===== src/rtl/cpu_pkg.sv =====
// -----------------------------------------------------------------------------
// cpu_pkg
// Shared types and constants for the core's memory-port arbiter.
//   arb_state_t   : arbiter FSM states
//   arb_src_t     : requester identity (instruction fetch or data port)
//   ARB_ERR_RDATA : read data returned with a timeout error response
// -----------------------------------------------------------------------------
package cpu_pkg;

  typedef enum logic [1:0] {
    IDLE     = 2'd0,
    REQ      = 2'd1,
    WAIT_RSP = 2'd2,
    RESP     = 2'd3
  } arb_state_t;

  typedef enum logic {
    SRC_INSTR = 1'b0,
    SRC_DATA  = 1'b1
  } arb_src_t;

  localparam logic [31:0] ARB_ERR_RDATA = 32'h0000_0000;

endpackage


===== src/rtl/rr_arb2.sv =====
// -----------------------------------------------------------------------------
// rr_arb2
// Combinational two-way round-robin pick between the instruction and data
// requesters. On a tie, the source that was not granted last wins.
//   instr_req_i / data_req_i : pending requests
//   last_src_i               : source granted most recently
//   instr_win_o / data_win_o : one-hot winner (both 0 when nothing pending)
// -----------------------------------------------------------------------------
module rr_arb2
  import cpu_pkg::*;
(
  input  logic     instr_req_i,
  input  logic     data_req_i,
  input  arb_src_t last_src_i,
  output logic     instr_win_o,
  output logic     data_win_o
);

  // Winner selection
  always_comb begin
    instr_win_o = 1'b0;
    data_win_o  = 1'b0;
    if (instr_req_i && data_req_i) begin
      if (last_src_i == SRC_INSTR) begin
        data_win_o = 1'b1;
      end else begin
        instr_win_o = 1'b1;
      end
    end else if (instr_req_i) begin
      instr_win_o = 1'b1;
    end else if (data_req_i) begin
      data_win_o = 1'b1;
    end else begin
      instr_win_o = 1'b0;
      data_win_o  = 1'b0;
    end
  end

endmodule


===== src/rtl/mem_port_arbiter.sv =====
// -----------------------------------------------------------------------------
// mem_port_arbiter
// Shares a single-ported memory between the instruction-fetch and data ports.
// One transaction outstanding at a time; round-robin between the requesters;
// the response is routed back to the originator; a cycle counter turns a stuck
// memory into an error response.
//   instr_* : fetch port (req/addr in, gnt/rvalid/err/rdata out)
//   data_*  : data port  (req/we/addr/wdata in, gnt/rvalid/err/rdata out)
//   mem_*   : memory side req/gnt/rvalid handshake
// Only *_gnt_o is combinational; every other output comes from a flop.
// -----------------------------------------------------------------------------
module mem_port_arbiter
  import cpu_pkg::*;
#(
  parameter int unsigned DATA_W  = 32,
  parameter int unsigned TIMEOUT = 255
) (
  input  logic              clk_i,
  input  logic              reset_ni,
  input  logic              instr_req_i,
  input  logic [DATA_W-1:0] instr_addr_i,
  output logic              instr_gnt_o,
  output logic              instr_rvalid_o,
  output logic              instr_err_o,
  output logic [DATA_W-1:0] instr_rdata_o,
  input  logic              data_req_i,
  input  logic              data_we_i,
  input  logic [DATA_W-1:0] data_addr_i,
  input  logic [DATA_W-1:0] data_wdata_i,
  output logic              data_gnt_o,
  output logic              data_rvalid_o,
  output logic              data_err_o,
  output logic [DATA_W-1:0] data_rdata_o,
  output logic              mem_req_o,
  output logic              mem_we_o,
  output logic [DATA_W-1:0] mem_addr_o,
  output logic [DATA_W-1:0] mem_wdata_o,
  input  logic              mem_gnt_i,
  input  logic              mem_rvalid_i,
  input  logic [DATA_W-1:0] mem_rdata_i
);

  localparam int unsigned CNT_W = (TIMEOUT > 32'd0) ? $clog2(TIMEOUT + 32'd1) : 1;

  arb_state_t        state_q, state_d;
  arb_src_t          last_src_q, last_src_d;
  arb_src_t          src_q, src_d;
  logic [DATA_W-1:0] addr_q, addr_d;
  logic [DATA_W-1:0] wdata_q, wdata_d;
  logic              we_q, we_d;
  logic [CNT_W-1:0]  cnt_q, cnt_d;
  logic              mem_req_q, mem_req_d;
  logic              instr_rvalid_q, instr_rvalid_d;
  logic              instr_err_q, instr_err_d;
  logic [DATA_W-1:0] instr_rdata_q, instr_rdata_d;
  logic              data_rvalid_q, data_rvalid_d;
  logic              data_err_q, data_err_d;
  logic [DATA_W-1:0] data_rdata_q, data_rdata_d;

  logic              instr_win_s, data_win_s;
  logic              instr_gnt_s, data_gnt_s;
  logic              timeout_s;
  logic              rsp_valid_s, rsp_err_s;
  logic [DATA_W-1:0] rsp_rdata_s;

  rr_arb2 u_rr_arb2 (
    .instr_req_i (instr_req_i),
    .data_req_i  (data_req_i),
    .last_src_i  (last_src_q),
    .instr_win_o (instr_win_s),
    .data_win_o  (data_win_s)
  );

  // The counter holds the number of cycles already spent in the current
  // wait phase, so this cycle is the TIMEOUT-th one when cnt+1 hits TIMEOUT.
  assign timeout_s = (TIMEOUT != 32'd0) && ((32'(cnt_q) + 32'd1) == 32'(TIMEOUT));

  // Next-state, request capture, timeout counter and response routing
  always_comb begin
    state_d     = state_q;
    last_src_d  = last_src_q;
    src_d       = src_q;
    addr_d      = addr_q;
    we_d        = we_q;
    wdata_d     = wdata_q;
    cnt_d       = cnt_q;
    mem_req_d   = 1'b0;
    instr_gnt_s = 1'b0;
    data_gnt_s  = 1'b0;
    rsp_valid_s = 1'b0;
    rsp_err_s   = 1'b0;
    rsp_rdata_s = '0;

    case (state_q)
      IDLE: begin
        if (instr_win_s || data_win_s) begin
          instr_gnt_s = instr_win_s;
          data_gnt_s  = data_win_s;
          src_d       = data_win_s ? SRC_DATA : SRC_INSTR;
          last_src_d  = data_win_s ? SRC_DATA : SRC_INSTR;
          addr_d      = data_win_s ? data_addr_i : instr_addr_i;
          we_d        = data_win_s & data_we_i;
          wdata_d     = data_win_s ? data_wdata_i : '0;
          cnt_d       = '0;
          mem_req_d   = 1'b1;
          state_d     = REQ;
        end else begin
          state_d = IDLE;
        end
      end
      REQ: begin
        // A grant wins over a timeout landing in the same cycle; an rvalid
        // seen here is ignored because the memory has not accepted yet.
        if (mem_gnt_i) begin
          cnt_d   = '0;
          state_d = WAIT_RSP;
        end else if (timeout_s) begin
          rsp_valid_s = 1'b1;
          rsp_err_s   = 1'b1;
          rsp_rdata_s = DATA_W'(ARB_ERR_RDATA);
          state_d     = RESP;
        end else begin
          cnt_d     = cnt_q + CNT_W'(1);
          mem_req_d = 1'b1;
        end
      end
      WAIT_RSP: begin
        if (mem_rvalid_i) begin
          rsp_valid_s = 1'b1;
          rsp_rdata_s = we_q ? '0 : mem_rdata_i;
          state_d     = RESP;
        end else if (timeout_s) begin
          rsp_valid_s = 1'b1;
          rsp_err_s   = 1'b1;
          rsp_rdata_s = DATA_W'(ARB_ERR_RDATA);
          state_d     = RESP;
        end else begin
          cnt_d = cnt_q + CNT_W'(1);
        end
      end
      RESP: begin
        state_d = IDLE;
      end
      default: begin
        state_d = IDLE;
      end
    endcase

    // Response outputs are only non-zero in the single RESP cycle.
    instr_rvalid_d = rsp_valid_s && (src_q == SRC_INSTR);
    instr_err_d    = rsp_err_s && (src_q == SRC_INSTR);
    instr_rdata_d  = (rsp_valid_s && (src_q == SRC_INSTR)) ? rsp_rdata_s : '0;
    data_rvalid_d  = rsp_valid_s && (src_q == SRC_DATA);
    data_err_d     = rsp_err_s && (src_q == SRC_DATA);
    data_rdata_d   = (rsp_valid_s && (src_q == SRC_DATA)) ? rsp_rdata_s : '0;
  end

  // State, request and response registers
  always_ff @(posedge clk_i or negedge reset_ni) begin
    if (!reset_ni) begin
      state_q        <= IDLE;
      last_src_q     <= SRC_INSTR;
      src_q          <= SRC_INSTR;
      addr_q         <= '0;
      we_q           <= 1'b0;
      wdata_q        <= '0;
      cnt_q          <= '0;
      mem_req_q      <= 1'b0;
      instr_rvalid_q <= 1'b0;
      instr_err_q    <= 1'b0;
      instr_rdata_q  <= '0;
      data_rvalid_q  <= 1'b0;
      data_err_q     <= 1'b0;
      data_rdata_q   <= '0;
    end else begin
      state_q        <= state_d;
      last_src_q     <= last_src_d;
      src_q          <= src_d;
      addr_q         <= addr_d;
      we_q           <= we_d;
      wdata_q        <= wdata_d;
      cnt_q          <= cnt_d;
      mem_req_q      <= mem_req_d;
      instr_rvalid_q <= instr_rvalid_d;
      instr_err_q    <= instr_err_d;
      instr_rdata_q  <= instr_rdata_d;
      data_rvalid_q  <= data_rvalid_d;
      data_err_q     <= data_err_d;
      data_rdata_q   <= data_rdata_d;
    end
  end

  // Grants are held low while reset is asserted even if requests are high.
  assign instr_gnt_o    = instr_gnt_s & reset_ni;
  assign data_gnt_o     = data_gnt_s & reset_ni;
  assign instr_rvalid_o = instr_rvalid_q;
  assign instr_err_o    = instr_err_q;
  assign instr_rdata_o  = instr_rdata_q;
  assign data_rvalid_o  = data_rvalid_q;
  assign data_err_o     = data_err_q;
  assign data_rdata_o   = data_rdata_q;
  assign mem_req_o      = mem_req_q;
  assign mem_we_o       = we_q;
  assign mem_addr_o     = addr_q;
  assign mem_wdata_o    = wdata_q;

endmodule


===== config.mk =====
export PLATFORM = asap7
export DESIGN_NAME = mem_port_arbiter
export DESIGN_NICKNAME = d
export VERILOG_FILES = /design/src/rtl/cpu_pkg.sv /design/src/rtl/rr_arb2.sv /design/src/rtl/mem_port_arbiter.sv
export SDC_FILE = /design/constraint.sdc
export NUM_CORES = 1
export LEC_CHECK = 0
export BUFFER_PORTS_ARGS = -buffer_cell BUFx2_ASAP7_75t_R
export CORE_MARGIN = 2
export CORE_UTILIZATION = 35
export CORNER = TC
export DETAILED_ROUTE_END_ITERATION = 8
export SLEW_MARGIN = 20
export SYNTH_ARGS = -nofsm -noshare
export SYNTH_HDL_FRONTEND = slang
export SYNTH_SLANG_ARGS = --single-unit

===== constraint.sdc =====
# times in ps, capacitances in fF
create_clock -name clk_i -period 496 [get_ports clk_i]
set_clock_uncertainty 20 [all_clocks]
set_input_delay 49.6 -clock clk_i [delete_from_list [all_inputs] [get_ports clk_i]]
set_output_delay 49.6 -clock clk_i [all_outputs]
set_load 2 [all_outputs]

Word-level counts from Yosys, hierarchy flattened
Cells that the tools add are included.
{"block": "word_totals", "reg_bits": 145, "in_bits": 135, "output_inout_bits": 136, "elab_cells": 74}
{"block": "classes", "addsub": 2, "eq_ne": 6, "mux": 39, "bitwise_logic": 4, "n_reduce_logical": 10}
{"op": "$mux W32", "n": 7}
{"op": "$mux W8", "n": 4}
{"op": "$pmux W8 S3", "n": 1}
{"op": "$mux W1", "n": 20}
{"op": "$add A8 B1 Y9 const B", "n": 1}
{"op": "$eq A9 B8 Y1 const B", "n": 1}
{"op": "$add A8 B1 Y8 const B", "n": 1}
{"op": "$pmux W2 S4", "n": 1}
{"op": "$mux W2", "n": 3}
{"op": "$pmux W1 S2", "n": 3}
{"op": "$logic_and A1 B1 Y1", "n": 5}
{"op": "$eq A2 B2 Y1 const B", "n": 2}
{"op": "$ne A2 B2 Y1 const B", "n": 2}
{"op": "$and A1 B1 Y1", "n": 3}
{"op": "$reduce_and A3 Y1", "n": 1}
{"op": "$reduce_bool A3 Y1", "n": 1}
{"op": "$eq A2 B1 Y1 const B", "n": 1}
{"op": "$logic_not A2 Y1", "n": 1}
{"op": "$reduce_and A2 Y1", "n": 1}
{"op": "$logic_or A1 B1 Y1", "n": 1}
{"op": "$not A1 Y1", "n": 1}

Depth between registers and ports, before layout
Gate-level depths: netlist (run 1).
{"block": "logic_depth", "ltp_word": 7, "mapped_depth": 7, "depth_no_buf": 4}

Hierarchy
Synthesis (run 1) repeated with hierarchy kept, for this count alone.
{"block": "unflattened", "cells_unflattened": 646, "hier_area_um2": 93.589}
{"module": "mem_port_arbiter", "instances": 1, "cells_each": 643, "area_per_inst_um2": 93.312, "seq_area_each_um2": 54.967}
{"module": "rr_arb2", "instances": 1, "cells_each": 3, "area_per_inst_um2": 0.277, "seq_area_each_um2": 0.000}

Worst setup path before layout (run 1)
No wires, ideal clock.
{"block": "synth_path", "path_kind": "reg2reg", "from": "reg cnt_q[3]", "to": "reg cnt_q[0]", "setup_time_ps": 8.5, "arrival_ps": 238.1, "slack_ps": 229.4, "stages_incl_launch_ff": 5, "path_buffers": 0, "synth_period_minus_slack_ps": 266.6, "path_cell_list": "DFFASRHQNx1 -> OR4x1 -> OR5x1 -> OA211x2 -> AO21x2"}
{"block": "synth_between", "elab_chain_cells": 5}
{"item": "from (decl)", "line_no": "mem_port_arbiter.sv:51", "source": "logic [CNT_W-1:0] cnt_q, cnt_d;"}
{"item": "from (signal assigned)", "line_no": "mem_port_arbiter.sv:182", "source": "cnt_q <= cnt_d;"}
{"item": "$add A8 B1 Y9 *", "line_no": "mem_port_arbiter.sv:76", "source": "assign timeout_s = (TIMEOUT != 32'd0) && ((32'(cnt_q) + 32'd1) == 32'(TIMEOUT));"}
{"item": "$eq A9 B8 Y1 *", "line_no": "mem_port_arbiter.sv:76"}
{"item": "$mux W8 *"}
{"item": "$mux W8 (on tied branches)"}
{"item": "$pmux W8 S3 *"}
Mark *: on every way between the ends. The rest lies on a longest branch, timed or not. The select of a mux whose other input is x is not followed.
A chain may end at the register's enable or synchronous reset.

==> impl_metrics.py, run 1 <==
metrics = {
    "detailed_routing": {
        "initialDrtViolationCount": 125,
        "wl_per_cell_um": 1.97,
        "dr_total_vias": 8388,
        "drtPass1Iterations": 4,
        "route.detailed.vias_per_inst": 5.88,
        "wl_m2_um": 916,
        "routed_wl_um": 2810,
        "detail-route-antenna-nets": 0,
        "route.m3.wl_um": 1340,
        "remaining_drc_errors": 0,
        "wl_m4_um": 278,
    },
    "sta": {
        "timing.max_slew.rel_slack_pct": 30.6,
        "maxClockFrequency_mhz": 2770,
        "grt_setup_unrepaired": "false",
        "report.final.setup_viol": 0,
        "timing_max_transition_violations_final": 0,
        "setup_total_negative_slack_ps": 0,
        "post-route-worst-setup-slack_ps": 135,
        "tightestPinTransition_ps": 222,
        "fraction_of_the_cycle_the_final_worst_path_needs_pct": 72.8,
        "layout_min_cycle_time_ps": 361,
        "finalHoldViolations": 0,
    },
    "clock_tree": {
        "cts-root-buf": "BUFx4_ASAP7_75t_R",
        "cts_hold_repair.buffers": 229,
        "post_cts_resize_count": 0,
        "cts_made_buffers": 17,
        "cts_post_setup_buffers_inserted": 0,
        "worstSkewPairLatency_ps": 87,
        "cts-htree-levels": 4,
        "clk_pin_slew_ps": 16,
        "cts-root-to-sink-buffers": 2,
        "clock_sinks": 145,
        "clock_tree_from_tritoncts": "done",
    },
    "synthesis": {
        "ys_seq_area_share_pct": 57.0,
        "cell_count_after_synthesis": 598,
        "synthXorXnorAreaFrac_pct": 0,
        "synth_top_cells_by_count": "INVx1_ASAP7_75t_R (149), DFFASRHQNx1_ASAP7_75t_R (145), AND2x2_ASAP7_75t_R (71)",
        "synth_fa_ha_area_share_pct": 0,
        "synth.ff_latch_count": 145,
        "largest_family_of_logic_cells_by_synthesized_area": "compound AO/OA/AOI/OAI gates",
        "synth_largest_area_cell": "DFFASRHQNx1_ASAP7_75t_R",
        "postSynth.asyncResetShare_pct": 100,
        "synth-simple-area-share_pct": 10.2,
        "synthesis.yosys.warnings": 1,
        "ys.flop_type": "DFFASRHQNx1_ASAP7_75t_R",
        "synth_cell_types": 30,
        "synthDominantCellAreaShare_pct": 57.0,
        "synth.cell_area_sq_um": 96.4,
        "syn-mean-instance-area_sq_um": 0.161,
        "synth_compound_area_share_pct": 22.7,
        "largest_cells_by_area_after_synthesis": "DFFASRHQNx1_ASAP7_75t_R (57%), AO211x2_ASAP7_75t_R (7.7%), INVx1_ASAP7_75t_R (6.8%)",
        "synth_most_common_cell": "INVx1_ASAP7_75t_R",
    },
    "floorplan": {
        "fp.coreArea_sq_um": 268,
        "die_height_um": 20.6,
        "initial_utilization_pct": 36.0,
        "floorplan.rows": 60,
        "floorplan.io_pins": 271,
        "die_w_um": 20.6,
        "area_of_the_die_sq_um": 424,
    },
    "power": {
        "power_per_cell_area_mw_per_mm2": 8780,
        "sw_frac_of_total_pct": 36.2,
        "p_sw_uw": 478,
        "p_leak_uw": 0.113,
        "p_seq_share_pct": 32.4,
        "p_clk_share_pct": 23.7,
        "p_comb_share_pct": 43.9,
        "peakVddDrop_mv": 3.44,
        "cellInternalPower_uw": 843,
    },
    "placement": {
        "dp_hpwl_um": 2020,
        "detailedPlace.worstSlack_ps": 167,
        "gp_routability_congestion": 0.546,
        "io_buffers": 270,
    },
    "critical_path": {
        "critical_path.reg2reg.startpoint": "state_q[1]",
        "r2r-end": "mem_wdata_o[25]",
        "cp_data_required_time_ps": 426,
        "timing.reg2reg.worst_path_depth": 7,
        "critical_path.endpoint_type": "output pin",
        "cp.arrival_ps": 291,
        "crit_path_start_kind": "register",
        "worst-path-max-fanout": 37,
        "timing.critical_path.to": "instr_gnt_o",
        "critPathKind": "register to output pin",
        "worst_setup_path_start": "src_q",
        "timing.reg2reg.setup_slack_ps": 157,
    },
    "layout": {
        "finish.net_count": 1430,
        "n_antenna_cell": 0,
        "growth_of_design_area_from_synthesis_to_finish_pct": 56.1,
        "final_core_utilization_pct": 56.2,
        "share_of_cells_above_drive_strength_1_pct": 60.7,
    },
    "run_status": {
        "status": "finished clean",
    },
    "grt": {
        "grt_pass1_vias": 7543,
        "grt_max_degree": 88,
        "globalRouteOverflowTotal": 0,
        "grt_first_pass_wirelength_um": 4150,
        "grt.total_usage_pct": 7.74,
    },
    "min_path": {
        "worst_hold_path_type": "input port to register",
    },
    "job": {
        "timing.max_cap.violations": 0,
    },
}
## per-layer routing
metal / share of wire, % / up-vias / global-route usage, %
M7: 0 / - / 0
M6: 0 / 0 / 0
M5: 9.8 / 0 / 5.23
M4: 9.9 / 210 / 3.55
M3: 48 / 550 / 15.1
M2: 33 / 4455 / 14.5
M1: - / 3173 / -
## worst min path at each step
| stage | slack [ps] | depth (start not counted) | startpoint | end |
|---|---|---|---|---|
| 6_report | 4 | 4 | instr_addr_i[17] | mem_addr_o[17] |
| 5_1_grt | -0.04 | 4 | instr_addr_i[17] | mem_addr_o[17] |
| 3_5_place_dp | 50 | 2 | mem_wdata_o[6] | mem_wdata_o[6] |
| 2_1_floorplan | 8 | 0 | reset_ni | cnt_q[0] |
| 3_3_place_gp | 51 | 2 | mem_wdata_o[9] | mem_wdata_o[9] |
| 4_1_cts | -19 | 3 | instr_addr_i[0] | mem_addr_o[0] |
## through the flow
| step | cells | power, uW | hold slack (ps) | cell area (sq um) |
|---|---|---|---|---|
| after CTS | 1367 | 1320 | -19.4 | 146 |
| after detailed placement | 1107 | 945 | 50.3 | 124 |
| final | 1427 | 1320 | 4.49 | 150 |
| after global placement | 1107 | 942 | 50.5 | 124 |
| after floorplan | 742 | 790 | 8.44 | 103 |
| after global routing | 1427 | 1370 | -0.0417 | 150 |
## registers in the layout (all words and copies together), names as in the netlist
name,flops
mem_addr_o,32
state_q,2
mem_wdata_o,32
data_err_o,1
instr_rdata_o,32
data_rdata_o,32
data_rvalid_o,1
cnt_q,8
mem_req_o,1
mem_we_o,1
src_q,1
instr_err_o,1
instr_rvalid_o,1
## cells by family after synthesis
| group | after synthesis |
|---|---|
| buffers and inverters | 186 |
| AOI/OAI and AO/OA | 156 |
| DFF | 145 |
| and+or+nand+nor | 110 |
| other | 1 |
## placed cells by master (no fill, tap or decap), types with 16 or more instances in the layout
cell type,count
BUFx2_ASAP7_75t_R,558
TIEHIx1_ASAP7_75t_R,145
AO22x1_ASAP7_75t_R,33
AO211x2_ASAP7_75t_R,32
OA21x2_ASAP7_75t_R,40
AND2x2_ASAP7_75t_R,71
OA211x2_ASAP7_75t_R,43
INVx1_ASAP7_75t_R,149
DFFASRHQNx1_ASAP7_75t_R,145
BUFx10_ASAP7_75t_R,16
## area by class of cell
cell class              count  area, sq um
clock buffers              18         3.54
clock inverters            13         1.91
fillers                  1395          117
inverters                 149         6.52
multi-input cells         266         31.8
flip-flops and latches    145         55.0
well taps                 120         3.50
tie cells                 145         6.34
repair buffers            571         41.9
## critical path, stage by stage (launching register included)
cell	delay, ps
DFFASRHQNx1_ASAP7_75t_R	65
BUFx3_ASAP7_75t_R	51
NAND2x1_ASAP7_75t_R	27
AND4x1_ASAP7_75t_R	35
BUFx2_ASAP7_75t_R	24
## power groups by stage
| stage | Sequential (uW) | Combinational (uW) | Clock (uW) |
|---|---|---|---|
| floorplan | 425 | 364 | 0 |
| global placement | 433 | 509 | 0 |
| detailed placement | 434 | 510 | 0 |
| CTS | 428 | 576 | 317 |
| global route | 432 | 610 | 328 |
| finish | 428 | 580 | 312 |
(Power assumes the default switching activity.)
==> inputs of run 2 (changes only) <==
Clock period 496 ps to 300 ps, I/O delays scaled along.
==> run 2 against run 1 <==
Effect of this change: the flow now finishes with violations (hold timing, setup timing); die area stayed put; sequential share of layout area down 2.7 points; worst hold slack got worse by 4.9 ps; clock power up 74%; utilization up 4.4 points; power is 74% higher; critical endpoint is now data_gnt_o.
==> impl_metrics.py, run 2 (synthesis gave the netlist of run 1 again) <==
metrics = {
    "run_status": {
        "status": "finished with violations",
        "violations": "hold timing, setup timing",
    },
    "critical_path": {
        "crit_path_start_kind": "register",
        "critical_path.reg2reg.startpoint": "src_q",
        "cp_data_required_time_ps": 250,
        "critical_path.endpoint_type": "output pin",
        "critPathKind": "register to output pin",
        "worst-path-max-fanout": 4,
        "worst_setup_path_start": "src_q",
        "cp.arrival_ps": 257,
    },
    "clock_tree": {
        "cts-htree-levels": 4,
        "clock_tree_from_tritoncts": "done",
        "cts-root-to-sink-buffers": 2,
        "cts_made_buffers": 17,
        "worstSkewPairLatency_ps": 85,
        "cts-root-buf": "BUFx4_ASAP7_75t_R",
        "clk_pin_slew_ps": 18,
        "clock_sinks": 145,
    },
    "sta": {
        "fraction_of_the_cycle_the_final_worst_path_needs_pct": 102,
        "report.final.setup_viol": 2,
        "timing.max_slew.rel_slack_pct": 54.5,
        "maxClockFrequency_mhz": 3260,
        "finalHoldViolations": 1,
        "post-route-worst-setup-slack_ps": -6.99,
        "layout_min_cycle_time_ps": 307,
        "final.hold.worst_slack_ps": -0.366,
        "grt_setup_unrepaired": "true",
        "timing_max_transition_violations_final": 0,
        "tightestPinTransition_ps": 146,
    },
    "grt": {
        "grt_first_pass_wirelength_um": 4360,
        "grt_pass1_vias": 7834,
        "grt_max_degree": 63,
        "grt.total_usage_pct": 8.12,
        "globalRouteOverflowTotal": 0,
    },
    "layout": {
        "n_antenna_cell": 0,
        "finish.net_count": 1570,
        "share_of_cells_above_drive_strength_1_pct": 64.9,
        "growth_of_design_area_from_synthesis_to_finish_pct": 68.4,
        "most_common_cell_after_layout_fill_and_taps_aside": "BUFx2_ASAP7_75t_R",
        "post_layout_nonfiller_instances": 1568,
        "layout.cells.most_common_list": "BUFx2_ASAP7_75t_R (684), INVx1_ASAP7_75t_R (147), DFFASRHQNx1_ASAP7_75t_R (145), TIEHIx1_ASAP7_75t_R (145), AND2x2_ASAP7_75t_R (71)",
        "final_core_utilization_pct": 60.6,
    },
    "detailed_routing": {
        "routed_wl_um": 3140,
        "detail-route-antenna-nets": 0,
        "dr_total_vias": 9145,
        "remaining_drc_errors": 0,
        "drtPass1Iterations": 3,
        "wl_per_cell_um": 2.00,
        "initialDrtViolationCount": 154,
        "route.detailed.vias_per_inst": 5.83,
    },
    "power": {
        "design_power_total_uw": 2300,
        "p_leak_uw": 0.126,
        "power_per_cell_area_mw_per_mm2": 14200,
        "peakVddDrop_mv": 5.73,
    },
    "placement": {
        "gp_routability_congestion": 0.563,
        "dp_hpwl_um": 2020,
        "placedCellCount": 1117,
        "io_buffers": 270,
    },
    "floorplan": {
        "area_of_the_die_sq_um": 424,
        "die_height_um": 20.6,
        "floorplan.io_pins": 271,
        "die_w_um": 20.6,
        "initial_utilization_pct": 36.0,
        "floorplan.rows": 60,
        "fp.coreArea_sq_um": 268,
    },
    "min_path": {
        "worst_hold_startpoint": "instr_req_i",
        "worst_hold_path_type": "input port to register",
    },
    "job": {
        "timing.max_cap.violations": 0,
    },
}
[run 2: final timing paths]
path / endpoint / slack (ps) / cells past startpoint
setup / recovery: data_gnt_o / -7 / 5
hold / removal: cnt_q[2] / -0.4 / 5
setup reg to reg: mem_wdata_o[11] / 10 / 7
hold reg to reg: mem_addr_o[8] / 52 / 2
max in group asynchronous: cnt_q[4] / 123 / 5
min in group asynchronous: mem_addr_o[18] / 4 / 4
[run 2: critical path: stages (launching register included)]
cell and delay (ps):
DFFASRHQNx1_ASAP7_75t_R 78, OAI21x1_ASAP7_75t_R 21, BUFx6f_ASAP7_75t_R 22, INVx2_ASAP7_75t_R 6
AND3x1_ASAP7_75t_R 24, BUFx3_ASAP7_75t_R 20
[run 2: per-stage QoR]
step	TNS, ps	setup WS [ps]	instance area, sq um	hold slack, ps
finish	-12.7	-6.99	162	-0.366
global route	-35.9	-19.5	162	0.867
CTS	-16.5	-9.08	149	-55.8
detailed placement	0	23.0	125	28.9
global placement	0	25.6	125	29.1
floorplan	0	33.4	103	-11.2
[run 2: report_power, final]
part	switching [uW]	internal (uW)	total, uW
clock	268	276	543
sequential	52.3	649	702
combinational	520	532	1050
[run 2: layer usage]
layer	GRT usage [%]	wire, um
M5	4.54	270
M4	3.96	352
M3	15.9	1540
M6	0	0
M2	15.7	980
M7	0	0
[run 2: layout make-up]
| type | instances | area [sq um] |
|---|---|---|
| fillers | 1341 | 105 |
| flip-flops and latches | 145 | 55.0 |
| repair buffers | 711 | 53.0 |
| multi-input cells | 266 | 31.9 |
| inverters | 149 | 6.55 |
| tie cells | 145 | 6.34 |
| clock buffers | 19 | 3.62 |
| well taps | 120 | 3.50 |
| clock inverters | 13 | 2.42 |
[run 2: what timing repair did]
| action | 4_1_cts | 5_1_grt |
|---|---|---|
| hold buffers | 232 | 184 |
| setup endpoints to repair | 2 | 34 |
| endpoints found under the hold margin | 229 | 94 |
| setup buffers | 3 | 0 |
| pin swaps | 3 | 0 |
| cloned | 0 | 0 |
| gates resized for setup | 8 | 7 |
